`config.mk`:
```
export PLATFORM = asap7
export DESIGN_NAME = latch_edge_monitor
export DESIGN_NICKNAME = d
export VERILOG_FILES = /design/src/rtl/latch_edge_monitor.sv
export SDC_FILE = /design/constraint.sdc
export NUM_CORES = 1
export LEC_CHECK = 0
export ABC_AREA = 1
export BUFFER_PORTS_ARGS = -buffer_cell BUFx2_ASAP7_75t_R
export CAP_MARGIN = 15
export CORE_MARGIN = 2
export CORE_UTILIZATION = 59
export CORNER = TC
export CTS_CLUSTER_SIZE = 12
export DETAILED_ROUTE_END_ITERATION = 12
export PLACE_DENSITY_LB_ADDON = 0.15
export SETUP_SLACK_MARGIN = 20.0
export SYNTH_ARGS = -nofsm -noshare
export SYNTH_HDL_FRONTEND = slang
export SYNTH_SLANG_ARGS = --single-unit
```
`constraint.sdc`:
```
# times in ps, capacitances in fF
create_clock -name clk -period 460 [get_ports clk]
set_clock_uncertainty 20 [all_clocks]
set_input_delay 115 -clock clk [delete_from_list [all_inputs] [get_ports clk]]
set_output_delay 115 -clock clk [all_outputs]
set_load 5 [all_outputs]
```
`src/rtl/latch_edge_monitor.sv`:
```
// Synchronizes and debounces the latch Q output, reporting confirmed edges as pulses and counting them.
// Optional feature macro: LATCH_EDGE_MON_GLITCH_CNT_EN adds glitch_cnt (count of aborted debounce checks).
module latch_edge_monitor #(
   parameter int SYNC_STAGES = 2,
   parameter int DEBOUNCE    = 4,
   parameter int CNT_W       = 8
) (
   input  logic             clk,
   input  logic             rst,
   input  logic             q_in,
   input  logic             clr_cnt,
   output logic             q_sync,
   output logic             q_stable,
   output logic             rise,
   output logic             fall,
   output logic [CNT_W-1:0] edge_cnt,
`ifdef LATCH_EDGE_MON_GLITCH_CNT_EN
   output logic [CNT_W-1:0] glitch_cnt,
`endif
   output logic             cnt_ovf
);

   localparam int DEB_W = $clog2(DEBOUNCE + 1);
   localparam logic [DEB_W-1:0] DEB_MAX = DEB_W'(DEBOUNCE);

   typedef enum logic [1:0] {S_LOW, S_CHK_HI, S_HIGH, S_CHK_LO} state_t;

   logic [SYNC_STAGES-1:0] sync_q;
   state_t                 state_q, state_d;
   logic [DEB_W-1:0]       deb_q, deb_d, deb_inc;
   logic                   acc_rise, acc_fall;
   logic                   rise_q, fall_q, ovf_q;
   logic [CNT_W-1:0]       cnt_q;

   always_ff @(posedge clk) begin
      if (rst) sync_q <= '0;
      else     sync_q <= {sync_q[SYNC_STAGES-2:0], q_in};
   end

   assign q_sync  = sync_q[SYNC_STAGES-1];
   assign deb_inc = deb_q + 1'b1;

   always_ff @(posedge clk) begin
      if (rst) begin
         state_q <= S_LOW;
         deb_q   <= '0;
      end else begin
         state_q <= state_d;
         deb_q   <= deb_d;
      end
   end

   always_comb begin
      state_d  = state_q;
      deb_d    = deb_q;
      acc_rise = 1'b0;
      acc_fall = 1'b0;
      case (state_q)
         S_LOW: if (q_sync) begin
            if (DEBOUNCE == 1) begin
               state_d  = S_HIGH;
               acc_rise = 1'b1;
            end else begin
               state_d = S_CHK_HI;
               deb_d   = DEB_W'(1);
            end
         end
         S_CHK_HI: begin
            if (!q_sync) begin
               state_d = S_LOW;
               deb_d   = '0;
            end else if (deb_inc == DEB_MAX) begin
               state_d  = S_HIGH;
               deb_d    = '0;
               acc_rise = 1'b1;
            end else begin
               deb_d = deb_inc;
            end
         end
         S_HIGH: if (!q_sync) begin
            if (DEBOUNCE == 1) begin
               state_d  = S_LOW;
               acc_fall = 1'b1;
            end else begin
               state_d = S_CHK_LO;
               deb_d   = DEB_W'(1);
            end
         end
         S_CHK_LO: begin
            if (q_sync) begin
               state_d = S_HIGH;
               deb_d   = '0;
            end else if (deb_inc == DEB_MAX) begin
               state_d  = S_LOW;
               deb_d    = '0;
               acc_fall = 1'b1;
            end else begin
               deb_d = deb_inc;
            end
         end
         default: begin
            state_d = S_LOW;
            deb_d   = '0;
         end
      endcase
   end

   // The stable level is implied by the state: a CHK state still reports the old level.
   always_comb begin
      q_stable = (state_q == S_HIGH) || (state_q == S_CHK_LO);
      rise     = rise_q;
      fall     = fall_q;
      edge_cnt = cnt_q;
      cnt_ovf  = ovf_q;
   end

   always_ff @(posedge clk) begin
      if (rst) begin
         rise_q <= 1'b0;
         fall_q <= 1'b0;
      end else begin
         rise_q <= acc_rise;
         fall_q <= acc_fall;
      end
   end

   always_ff @(posedge clk) begin
      if (rst || clr_cnt) begin
         cnt_q <= '0;
         ovf_q <= 1'b0;
      end else if (acc_rise || acc_fall) begin
         if (&cnt_q) ovf_q <= 1'b1;
         else        cnt_q <= cnt_q + 1'b1;
      end
   end

`ifdef LATCH_EDGE_MON_GLITCH_CNT_EN
   logic             abort;
   logic [CNT_W-1:0] glitch_q;

   assign abort = ((state_q == S_CHK_HI) && !q_sync) || ((state_q == S_CHK_LO) && q_sync);

   always_ff @(posedge clk) begin
      if (rst || clr_cnt)     glitch_q <= '0;
      else if (abort && !(&glitch_q)) glitch_q <= glitch_q + 1'b1;
   end

   assign glitch_cnt = glitch_q;
`endif

endmodule

```
== Word level (Yosys, flattened, before mapping) ==
Index checks and enable logic that the tools add are counted.
Cells by class
  $add $sub $neg: 2
  multiply operators: 0
  divide/modulo/power cells: 0
  order comparisons: 0
  equal/unequal tests: 8
  shift-type cells: 0
  muxes and demuxes: 18
  bitwise gates (word level): 1
  reduce and logical (&&, ||, !) cells: 9
Operators with widths (number)
  3-bit 2-to-1 mux: 5
  2-bit 2-to-1 mux: 6
  3-bit case mux with 4 select lines: 1
  9-bit AND reduction: 1
  8-bit by 1-bit adder with 8-bit output (second input constant): 1
  2-bit case mux with 4 select lines: 1
  8-bit AND reduction: 1
  3-bit != test (second input constant): 2
  1-bit 2-to-1 mux: 5
  2-bit == test (second input constant): 2
  2-bit != test (second input constant): 2
  2-bit AND reduction: 2
  4-bit AND reduction: 1
  3-bit by 1-bit adder with 3-bit output (second input constant): 1
  3-bit == test (second input constant): 1
  1-bit logical OR: 3
  2-bit by 1-bit == test with 1-bit output (second input constant): 1
  2-bit logical NOT: 1
  1-bit inverter: 1
Word-level totals
  register bits after elaboration: 18
  bits in latches: 0
  RAM bits: 0
  memory bits (read-only): 0
  input port bits: 4
  output and inout bits: 13
  word-level logic and storage cells: 45
  memories: 0

== Logic depth before layout (Yosys ltp) ==
Gate-level depths: netlist of the first run.
  word-level depth: 7
  mapped depth: 7
  depth with buffers taken out: 7

== Worst setup path after synthesis of the first run ==
Ideal clock, no wire load.
  path kind: register to register
  start point: register cnt_q[0] (netlist: edge_cnt[0])
  end point: register cnt_q[0] (netlist: edge_cnt[0])
  library setup time: 20.8 ps
  arrival: 212.4 ps
  data required time: 419.2 ps
  slack: 206.8 ps
  stages on the path, launching flop included: 7
  path buffers: 0
  clock period less this slack: 253.2 ps
  cell sequence: DFFHQNx1 > NOR2x2 > NAND2x1 > NOR2x1 > AOI21x1 > NAND2x1 > AOI21x1
On the way
  cells in the longest elaborated chain, start to end: 3
  elaborated cells between the ends (all ways): 4
  those cells by class: add/sub: 1; bitwise: 1; reduce/logical: 2
Ends and longest elaborated chain
  start: declaration: line 33  | logic [CNT_W-1:0] cnt_q;
  start signal: assignment: line 133  | else cnt_q <= cnt_q + 1'b1;
  parallel branches: the longest is 3 deep, another holds 8-bit by 1-bit adder with 8-bit output
Several ways; the timed one is not identified.
A chain may end at the register's enable or synchronous reset.

== Worst setup path after layout of the first run ==
  start point: register cnt_q[0] (netlist: edge_cnt[0])
  end point: output edge_cnt[0]
RTL lines
  end: declaration: line 16  | output logic [CNT_W-1:0] edge_cnt,
No word-level cell between the ends.

==> impl_metrics.env, run 1 <==
export IMPL_grt_pass1_vias=808
export IMPL_hold_path_class="flop to flop"
export IMPL_cts_max_path_buffers=2
export IMPL_antenna_cells=0
export IMPL_fillerInstances=113
export IMPL_post_cts_resized=0
export IMPL_ant_nets=0
export IMPL_min_delay_start="sync_q[0]$_SDFF_PP0_"
export IMPL_clk_insertion_delay_late_ps=45
export IMPL_place_area_sq_um=15.7
export IMPL_fin_util_pct=74.3
export IMPL_die_area_sq_um=77.2
export IMPL_final_period_utilization_pct=68.1
export IMPL_syn_nets=108
export IMPL_dp_cells=154
export IMPL_drive_above_1_share_pct=34.7
export IMPL_grt_max_degree=11
export IMPL_worst_pin_slew_ps=85.9
export IMPL_fmax_ghz=3.19
export IMPL_synth_top_area_share_pct=38.8
export IMPL_wl_per_cell_microns=1.32
export IMPL_drc=0
export IMPL_wl_m3_microns=88
export IMPL_place_ws_ps=193
export IMPL_netlist_area_sq_um=13.5
export IMPL_outcome="complete, no violations"
export IMPL_syn_area_per_cell_sq_um=0.130
export IMPL_die_x_microns=8.79
export IMPL_relSlewSlack_pct=73.1
export IMPL_synth_distinct_cells=19
export IMPL_path_clk_slew_ps=31
export IMPL_layoutNonFillerInstCount=158
export IMPL_gr_total_overflow=0
export IMPL_fin_nets=129
export IMPL_io_buffers=16
export IMPL_core_sq_um=21.6
export IMPL_cts_tree="built"
export IMPL_cts_hold_buf=0
export IMPL_cts_inserted_buffers=3
export IMPL_initial_core_util_pct=62.7
export IMPL_drv_slew=0
export IMPL_route_m4_wl_microns=27
export IMPL_die_h_microns=8.79
export IMPL_finalInstanceArea_sq_um=16.0
export IMPL_routed_top_layer="M5"
export IMPL_cts_sinks=18
export IMPL_start_kind="flop"
export IMPL_finalSetupViolCount=0
export IMPL_seqCellArea_sq_um=5.25
export IMPL_crit_fanout=4
export IMPL_p_leak_nw=14.0
export IMPL_cts_root_buf="BUFx2"
export IMPL_ir_drop_uv=2310
export IMPL_grt_usage_pct=3.58
export IMPL_post_dp_hpwl_microns=169
export IMPL_hold_viol_final=0
export IMPL_cts_max_level=1
export IMPL_cp_arrival_ps=178
export IMPL_grt_pass1_wl_microns=361
export IMPL_endpoint_kind="output port"
export IMPL_whs_path_depth=1
export IMPL_synth_seq_cells=18
export IMPL_multi_input_area_sq_um=7.28
export IMPL_r2r_start="edge_cnt[0]$_SDFFE_PP0P_"
export IMPL_syn_to_final_growth_pct=18.4
export IMPL_rsz0062_at_grt="no"
export IMPL_io_pins=17
export IMPL_tns_ps=0
export IMPL_first_pass_iters=2
export IMPL_path_class="flop to output port"
export IMPL_drt_m2_wl_microns=87
export IMPL_gp_congestion=0.506
export IMPL_row_count=17
export IMPL_synthTopCellsByArea="DFFHQNx1 (39%), NAND2x1 (7.8%), XOR2x2 (7.1%)"
export IMPL_synth_yosys_seq_area_share_pct=38.8
export IMPL_p_per_area_nw_per_um2=4720
export IMPL_cp_startpoint="edge_cnt[0]$_SDFFE_PP0P_"
export IMPL_r2r_cells=6
export IMPL_first_iter_violations=24
export IMPL_synth_top_area_cell="DFFHQNx1"
export IMPL_vias=842
export IMPL_wl_microns=208
export IMPL_ys_warnings_count=1
export IMPL_fin_crit_ps=313
export IMPL_worst_slack_ps=147
export IMPL_post_drt_via_cell_ratio=5.33
export IMPL_postCtsSetupBuffers=0
export IMPL_postSynthCellCount=104
export IMPL_cp_required_ps=325
export IMPL_maxCapViolCount=0
[synthesized netlist by cell type]
| cell type | instances |
|---|---|
| XOR2x2 | 6 |
| OA21x2 | 2 |
| INVx3 | 2 |
| OA211x2 | 2 |
| AND3x1 | 4 |
| NAND2x2 | 3 |
| XOR2x1 | 1 |
| NAND3x1 | 2 |
| NOR2x2 | 2 |
| INVx1 | 17 |
| AOI21x1 | 8 |
| NOR3x1 | 1 |
| NAND2x1 | 12 |
| OAI21x1 | 8 |
| INVx2 | 2 |
| NOR2x1 | 7 |
| AND2x2 | 4 |
| AO21x1 | 3 |
| DFFHQNx1 | 18 |
[worst paths after layout]
kind                            slack (ps)                        to
worst max-delay path                   147               edge_cnt[0]
worst max register to register         183  edge_cnt[5]$_SDFFE_PP0P_
worst min register to register          29      sync_q[1]$_SDFF_PP0_
worst min-delay path                    29      sync_q[1]$_SDFF_PP0_
[sequential cells by signal, summed over array words and instances, names as in the netlist]
name and flops:
deb_q 3, cnt_ovf 1, edge_cnt 8, fall 1, state_q 2, sync_q 2
rise 1
[through the flow]
stage / hold slack, ps / power, mW
after floorplan: 27.7 / 0.0518
after global placement: 28.8 / 0.0527
after detailed placement: 29.9 / 0.0528
after CTS: 29.3 / 0.0762
after global routing: 30.2 / 0.0779
final: 29.0 / 0.0757
[final cells by class]
type,count,area share [%]
Sequential cell,18,32.8
Tap cell,34,6.19
Multi-Input combinational cell,65,45.4
Timing Repair Buffer,16,7.28
Inverter,21,6.28
Clock buffer,4,2.09
[layout by cell type, fill, tap and decap left out]
cell / count
NAND2x1: 12
NAND2x2: 3
NOR3x1: 1
BUFx2: 19
XOR2x1: 1
INVx1: 17
AND2x2: 4
NOR2x2: 2
NOR2x1: 7
XOR2x2: 6
OAI21x1: 8
AO21x1: 3
AOI21x1: 8
AND3x1: 4
OA211x2: 2
DFFHQNx1: 18
INVx3: 2
INVx2: 2
OA21x2: 2
BUFx4f: 1
NAND3x1: 2
[where the power goes]
| group | total [mW] | switching, mW | internal [mW] |
|---|---|---|---|
| clock network | 0.0250 | 0.0143 | 0.0107 |
| registers | 0.0470 | 0.000542 | 0.0464 |
| logic | 0.00375 | 0.00229 | 0.00145 |
| total | 0.0757 | 0.0171 | 0.0586 |
[cell families after synthesis]
| family | Yosys count | share of synthesized area (%) |
|---|---|---|
| and+or+nand+nor | 35 | 26.4 |
| AOI/OAI and AO/OA | 23 | 19.0 |
| buffers and inverters | 21 | 7.44 |
| DFF | 18 | 38.8 |
| xor gates and xnor gates | 7 | 8.41 |
[metal layers]
metal | vias up | global-route usage [%]
M7 | - | 0
M6 | 0 | 0
M5 | 0 | 0.589
M4 | 8 | 2.91
M3 | 48 | 6.05
M2 | 426 | 8.08
M1 | 360 | -
[worst max-delay path: stages (launching register included)]
cell and delay [ps]:
DFFHQNx1 75, INVx1 25, BUFx2 33
Power figures use the tool's default switching activity.
==> inputs of run 2 (changes only) <==
--- a/config.mk
+++ b/config.mk
@@ -9,7 +9,7 @@
 export BUFFER_PORTS_ARGS = -buffer_cell BUFx2_ASAP7_75t_R
 export CAP_MARGIN = 15
 export CORE_MARGIN = 2
-export CORE_UTILIZATION = 59
+export CORE_UTILIZATION = 50
 export CORNER = TC
 export CTS_CLUSTER_SIZE = 12
 export DETAILED_ROUTE_END_ITERATION = 12
==> constraint.sdc (replaced) <==
# times in ps, capacitances in fF
create_clock -name clk -period 282 [get_ports clk]
set_clock_uncertainty 20 [all_clocks]
set_input_delay 70.5 -clock clk [delete_from_list [all_inputs] [get_ports clk]]
set_output_delay 70.5 -clock clk [all_outputs]
set_load 5 [all_outputs]
==> run 2 against run 1 <==
Effect of this change:
- cell count grew 9.5%
- via count rose by 6.5%
- power increased by 64%
- setup slack lost 120 ps
==> impl_metrics.env, run 2 (synthesis gave the netlist of run 1 again) <==
export IMPL_core_sq_um=24.9
export IMPL_rsz0062_at_grt="yes"
export IMPL_finalSetupViolCount=0
export IMPL_p_switching_uw=28.5
export IMPL_pwr_share_seq_pct=61.6
export IMPL_io_buffers=16
export IMPL_hold_path_class="primary input to flop"
export IMPL_cts_max_path_buffers=2
export IMPL_first_pass_iters=2
export IMPL_layoutNonFillerInstCount=173
export IMPL_first_iter_violations=17
export IMPL_endpoint_kind="output port"
export IMPL_ir_drop_uv=3810
export IMPL_syn_to_final_growth_pct=28.1
export IMPL_place_area_sq_um=16.0
export IMPL_cts_inserted_buffers=3
export IMPL_hold_viol_final=0
export IMPL_die_area_sq_um=84.7
export IMPL_grt_usage_pct=3.31
export IMPL_wl_microns=230
export IMPL_final_period_utilization_pct=91.3
export IMPL_mostFrequentLayoutCell="DFFHQNx1"
export IMPL_maxCapViolCount=0
export IMPL_gp_congestion=0.505
export IMPL_wl_per_cell_microns=1.33
export IMPL_pwr_share_comb_pct=5.2
export IMPL_initial_core_util_pct=54.3
export IMPL_p_int_uw=95.8
export IMPL_clockPowerShare_pct=33.1
export IMPL_mostFrequentLayoutCells="DFFHQNx1 (18), BUFx2 (17), INVx1 (15)"
export IMPL_die_x_microns=9.20
export IMPL_relSlewSlack_pct=72.3
export IMPL_cts_max_level=1
export IMPL_crit_chain="BUFx3, INVx2, BUFx3"
export IMPL_vias=897
export IMPL_cts_root_buf="BUFx2"
export IMPL_cp_slowest_cell="DFFHQNx1"
export IMPL_grt_pass1_wl_microns=374
export IMPL_grt_pass1_vias=882
export IMPL_post_drt_via_cell_ratio=5.18
export IMPL_p_sw_share_pct=22.9
export IMPL_cts_sinks=18
export IMPL_p_leak_nw=17.1
export IMPL_cp_arrival_ps=167
export IMPL_crit_top_cell="BUFx3"
export IMPL_p_per_area_nw_per_um2=7170
export IMPL_finalInstanceArea_sq_um=17.3
export IMPL_ant_nets=0
export IMPL_cp_required_ps=192
export IMPL_outcome="complete, no violations"
export IMPL_fmax_ghz=3.88
export IMPL_crit_fanout=3
export IMPL_drive_above_1_share_pct=42.3
export IMPL_start_kind="flop"
export IMPL_die_h_microns=9.20
export IMPL_cts_tree="built"
export IMPL_path_clk_slew_ps=32
export IMPL_fin_nets=142
export IMPL_post_dp_hpwl_microns=178
export IMPL_path_class="flop to output port"
export IMPL_fin_crit_ps=258
export IMPL_worst_pin_slew_ps=88.6
export IMPL_clk_insertion_delay_late_ps=45
export IMPL_tns_ps=0
export IMPL_row_count=18
export IMPL_grt_max_degree=11
export IMPL_r2r_slack_ps=36
export IMPL_cpPeakStageDelay_ps=60
export IMPL_drc=0
export IMPL_io_pins=17
export IMPL_drv_slew=0
export IMPL_antenna_cells=0
export IMPL_dp_cells=159
export IMPL_largest_reg_flops=8
export IMPL_gr_total_overflow=0
==> run 2: cell count changes in the layout (fill, tap and decap cells not counted), sizes merged <==
cell	delta
BUF	+13
==> run 2: through the flow <==
step                hold WS [ps]  setup WS [ps]  power (mW)  util [%]
CTS                         12.9           13.0       0.125      67.4
finish                      13.9           24.5       0.124      69.5
global route                12.7           19.6       0.127      69.5
global placement            28.6           29.7      0.0860      64.2
floorplan                   27.7           28.8      0.0845         -
detailed placement          29.2           28.3      0.0861      64.2
==> run 2: cell type report <==
cell class	instances	area [sq um]
clock buffer	4	0.335
fill	142	7.60
inverter	21	1.04
multi-input combinational	65	7.28
sequential	18	5.25
tap	36	1.05
timing repair buffer	29	2.39
==> run 2: power groups by stage <==
| stage | registers [mW] | clock network, mW | logic (mW) |
|---|---|---|---|
| 2_1_floorplan | 0.0799 | 0 | 0.00463 |
| 3_3_place_gp | 0.0799 | 0 | 0.00609 |
| 3_5_place_dp | 0.0799 | 0 | 0.00619 |
| 4_1_cts | 0.0766 | 0.0418 | 0.00622 |
| 5_1_grt | 0.0766 | 0.0432 | 0.00683 |
| 6_report | 0.0766 | 0.0412 | 0.00651 |
==> run 2: repair_timing <==
action / 4_1_cts / 5_1_grt
hold buffers: 0 / 0
resized for setup: 1 / 3
pin swaps: 0 / 0
setup endpoints to repair: 4 / 11
setup buffers: 5 / 5
==> run 2: metal layers <==
metal	wire length [microns]	track usage, %	vias to the layer above
M5	3	0.854	0
M2	97	7.53	459
M7	0	0	-
M3	104	6.04	46
M6	0	0	0
M4	25	1.73	6
M1	-	-	386
==> run 2: path summary, 6_finish.rpt <==
check / startpoint / endpoint / depth (start not counted)
worst max-delay path: edge_cnt[3]$_SDFFE_PP0P_ / edge_cnt[3] / 3
worst min-delay path: rst / sync_q[1]$_SDFF_PP0_ / 2
worst max register to register: state_q[1]$_SDFFE_PP0P_ / edge_cnt[3]$_SDFFE_PP0P_ / 7
worst min register to register: sync_q[0]$_SDFF_PP0_ / sync_q[1]$_SDFF_PP0_ / 1
==> run 2: critical path: cells and delay by family (launching register included) <==
family	cells	cell delay, ps
buffers and inverters	3	62
DFF	1	60
==> inputs of run 3 (changes only) <==
--- a/config.mk
+++ b/config.mk
@@ -14,6 +14,7 @@
 export CTS_CLUSTER_SIZE = 12
 export DETAILED_ROUTE_END_ITERATION = 12
 export PLACE_DENSITY_LB_ADDON = 0.15
+export RECOVER_POWER = 100
 export SETUP_SLACK_MARGIN = 20.0
 export SYNTH_ARGS = -nofsm -noshare
 export SYNTH_HDL_FRONTEND = slang
==> run 3 against run 2 <==
Effect of this change:
- register-to-register slack got worse by 14 ps
- via count did not move
- clock power barely moved
- critical path type unchanged
- critical endpoint is now edge_cnt[2]
==> impl_metrics.env, run 3 (synthesis gave the netlist of run 1 again) <==
export IMPL_whs_path_depth=2
export IMPL_p_per_area_nw_per_um2=7240
export IMPL_outcome="complete, no violations"
export IMPL_ant_nets=0
export IMPL_grt_max_degree=11
export IMPL_fin_crit_ps=264
export IMPL_gr_total_overflow=0
export IMPL_mostFrequentLayoutCell="BUFx2"
export IMPL_ir_drop_uv=3810
export IMPL_path_class="flop to output port"
export IMPL_row_count=18
export IMPL_cts_max_path_buffers=2
export IMPL_crit_fanout=4
export IMPL_p_leak_nw=16.7
export IMPL_endpoint_kind="output port"
export IMPL_grt_pass1_wl_microns=374
export IMPL_worst_pin_slew_ps=88.7
export IMPL_first_iter_violations=17
export IMPL_die_x_microns=9.20
export IMPL_cpPeakStageDelay_ps=61
export IMPL_grt_usage_pct=3.31
export IMPL_hold_viol_final=0
export IMPL_fmax_ghz=3.79
export IMPL_relSlewSlack_pct=72.3
export IMPL_post_drt_via_cell_ratio=5.18
export IMPL_vias=897
export IMPL_tns_ps=0
export IMPL_cts_inserted_buffers=3
export IMPL_cts_tree="built"
export IMPL_mostFrequentLayoutCells="BUFx2 (20), DFFHQNx1 (18), INVx1 (17)"
export IMPL_holdWs_ps=13.9
export IMPL_drc=0
export IMPL_fin_nets=142
export IMPL_cp_slowest_cell="DFFHQNx1"
export IMPL_cts_max_level=1
export IMPL_pwr_share_comb_pct=5.1
export IMPL_p_sw_share_pct=22.8
export IMPL_cp_arrival_ps=173
export IMPL_io_pins=17
export IMPL_wl_per_cell_microns=1.35
export IMPL_largest_reg_flops=8
export IMPL_cts_sinks=18
export IMPL_start_kind="flop"
export IMPL_antenna_cells=0
export IMPL_finalSetupViolCount=0
export IMPL_clockPowerShare_pct=33.2
export IMPL_drive_above_1_share_pct=39.4
export IMPL_clk_insertion_delay_late_ps=45
export IMPL_p_switching_uw=28.3
export IMPL_r2r_cells=8
export IMPL_maxCapViolCount=0
export IMPL_initial_core_util_pct=54.3
export IMPL_first_pass_iters=2
export IMPL_io_buffers=16
export IMPL_wl_microns=233
export IMPL_rsz0062_at_grt="yes"
export IMPL_post_dp_hpwl_microns=178
export IMPL_cp_required_ps=192
export IMPL_path_clk_slew_ps=32
export IMPL_core_sq_um=24.9
export IMPL_cts_root_buf="BUFx2"
export IMPL_final_period_utilization_pct=93.6
export IMPL_p_int_uw=95.7
export IMPL_r2r_slack_ps=22
export IMPL_hold_path_class="primary input to flop"
export IMPL_syn_to_final_growth_pct=26.7
export IMPL_drv_slew=0
export IMPL_gp_congestion=0.505
export IMPL_crit_chain="INVx1, BUFx2"
export IMPL_pwr_share_seq_pct=61.7
export IMPL_die_area_sq_um=84.7
export IMPL_grt_pass1_vias=882
export IMPL_die_h_microns=9.20
==> run 3: path summary, 6_finish.rpt <==
kind	end	from
max	edge_cnt[2]	edge_cnt[2]$_SDFFE_PP0P_
min	sync_q[1]$_SDFF_PP0_	rst
max reg2reg	edge_cnt[3]$_SDFFE_PP0P_	deb_q[0]$_SDFFE_PP0P_
min reg2reg	sync_q[1]$_SDFF_PP0_	sync_q[0]$_SDFF_PP0_
==> run 3: power by group through the flow <==
| stage | Clock (mW) | Sequential [mW] | Combinational, mW |
|---|---|---|---|
| after floorplan | 0 | 0.0799 | 0.00463 |
| after global placement | 0 | 0.0799 | 0.00609 |
| after detailed placement | 0 | 0.0799 | 0.00619 |
| after CTS | 0.0418 | 0.0766 | 0.00622 |
| after global routing | 0.0432 | 0.0766 | 0.00660 |
| final | 0.0412 | 0.0766 | 0.00629 |
==> run 3: repair_timing <==
item / in CTS / in global routing
gates resized for setup: 1 / 3
hold buffers: 0 / 0
pin swaps: 0 / 0
endpoints found under the setup margin: 4 / 11
setup buffers: 5 / 5
==> run 3: final cells by class <==
cell class                      count  area, sq um
Tap cell                           36         1.05
Timing Repair Buffer               29         2.35
Multi-Input combinational cell     65         7.16
Clock buffer                        4        0.335
Inverter                           21         1.01
Sequential cell                    18         5.25
Fill cell                         147         7.79
==> run 3: per-stage QoR <==
step	cell area [sq um]	utilization [%]	cells	total power [mW]	setup WS, ps
floorplan	13.5	-	104	0.0845	28.8
global placement	16.0	64.2	159	0.0860	29.7
detailed placement	16.0	64.2	159	0.0861	28.3
CTS	16.8	67.4	168	0.125	13.0
global route	17.1	68.8	173	0.126	11.0
finish	17.1	68.8	173	0.124	18.2
==> run 3: layer usage <==
layer	track usage, %	routed length, microns
M3	6.04	106
M5	0.854	3
M4	1.73	24
M6	0	0
M7	0	0
M2	7.53	99
==> run 3: critical path: cells and delay by family, from the launching register on <==
| family | cells | cell delay, ps |
|---|---|---|
| DFF | 1 | 61 |
| buffers and inverters | 2 | 66 |
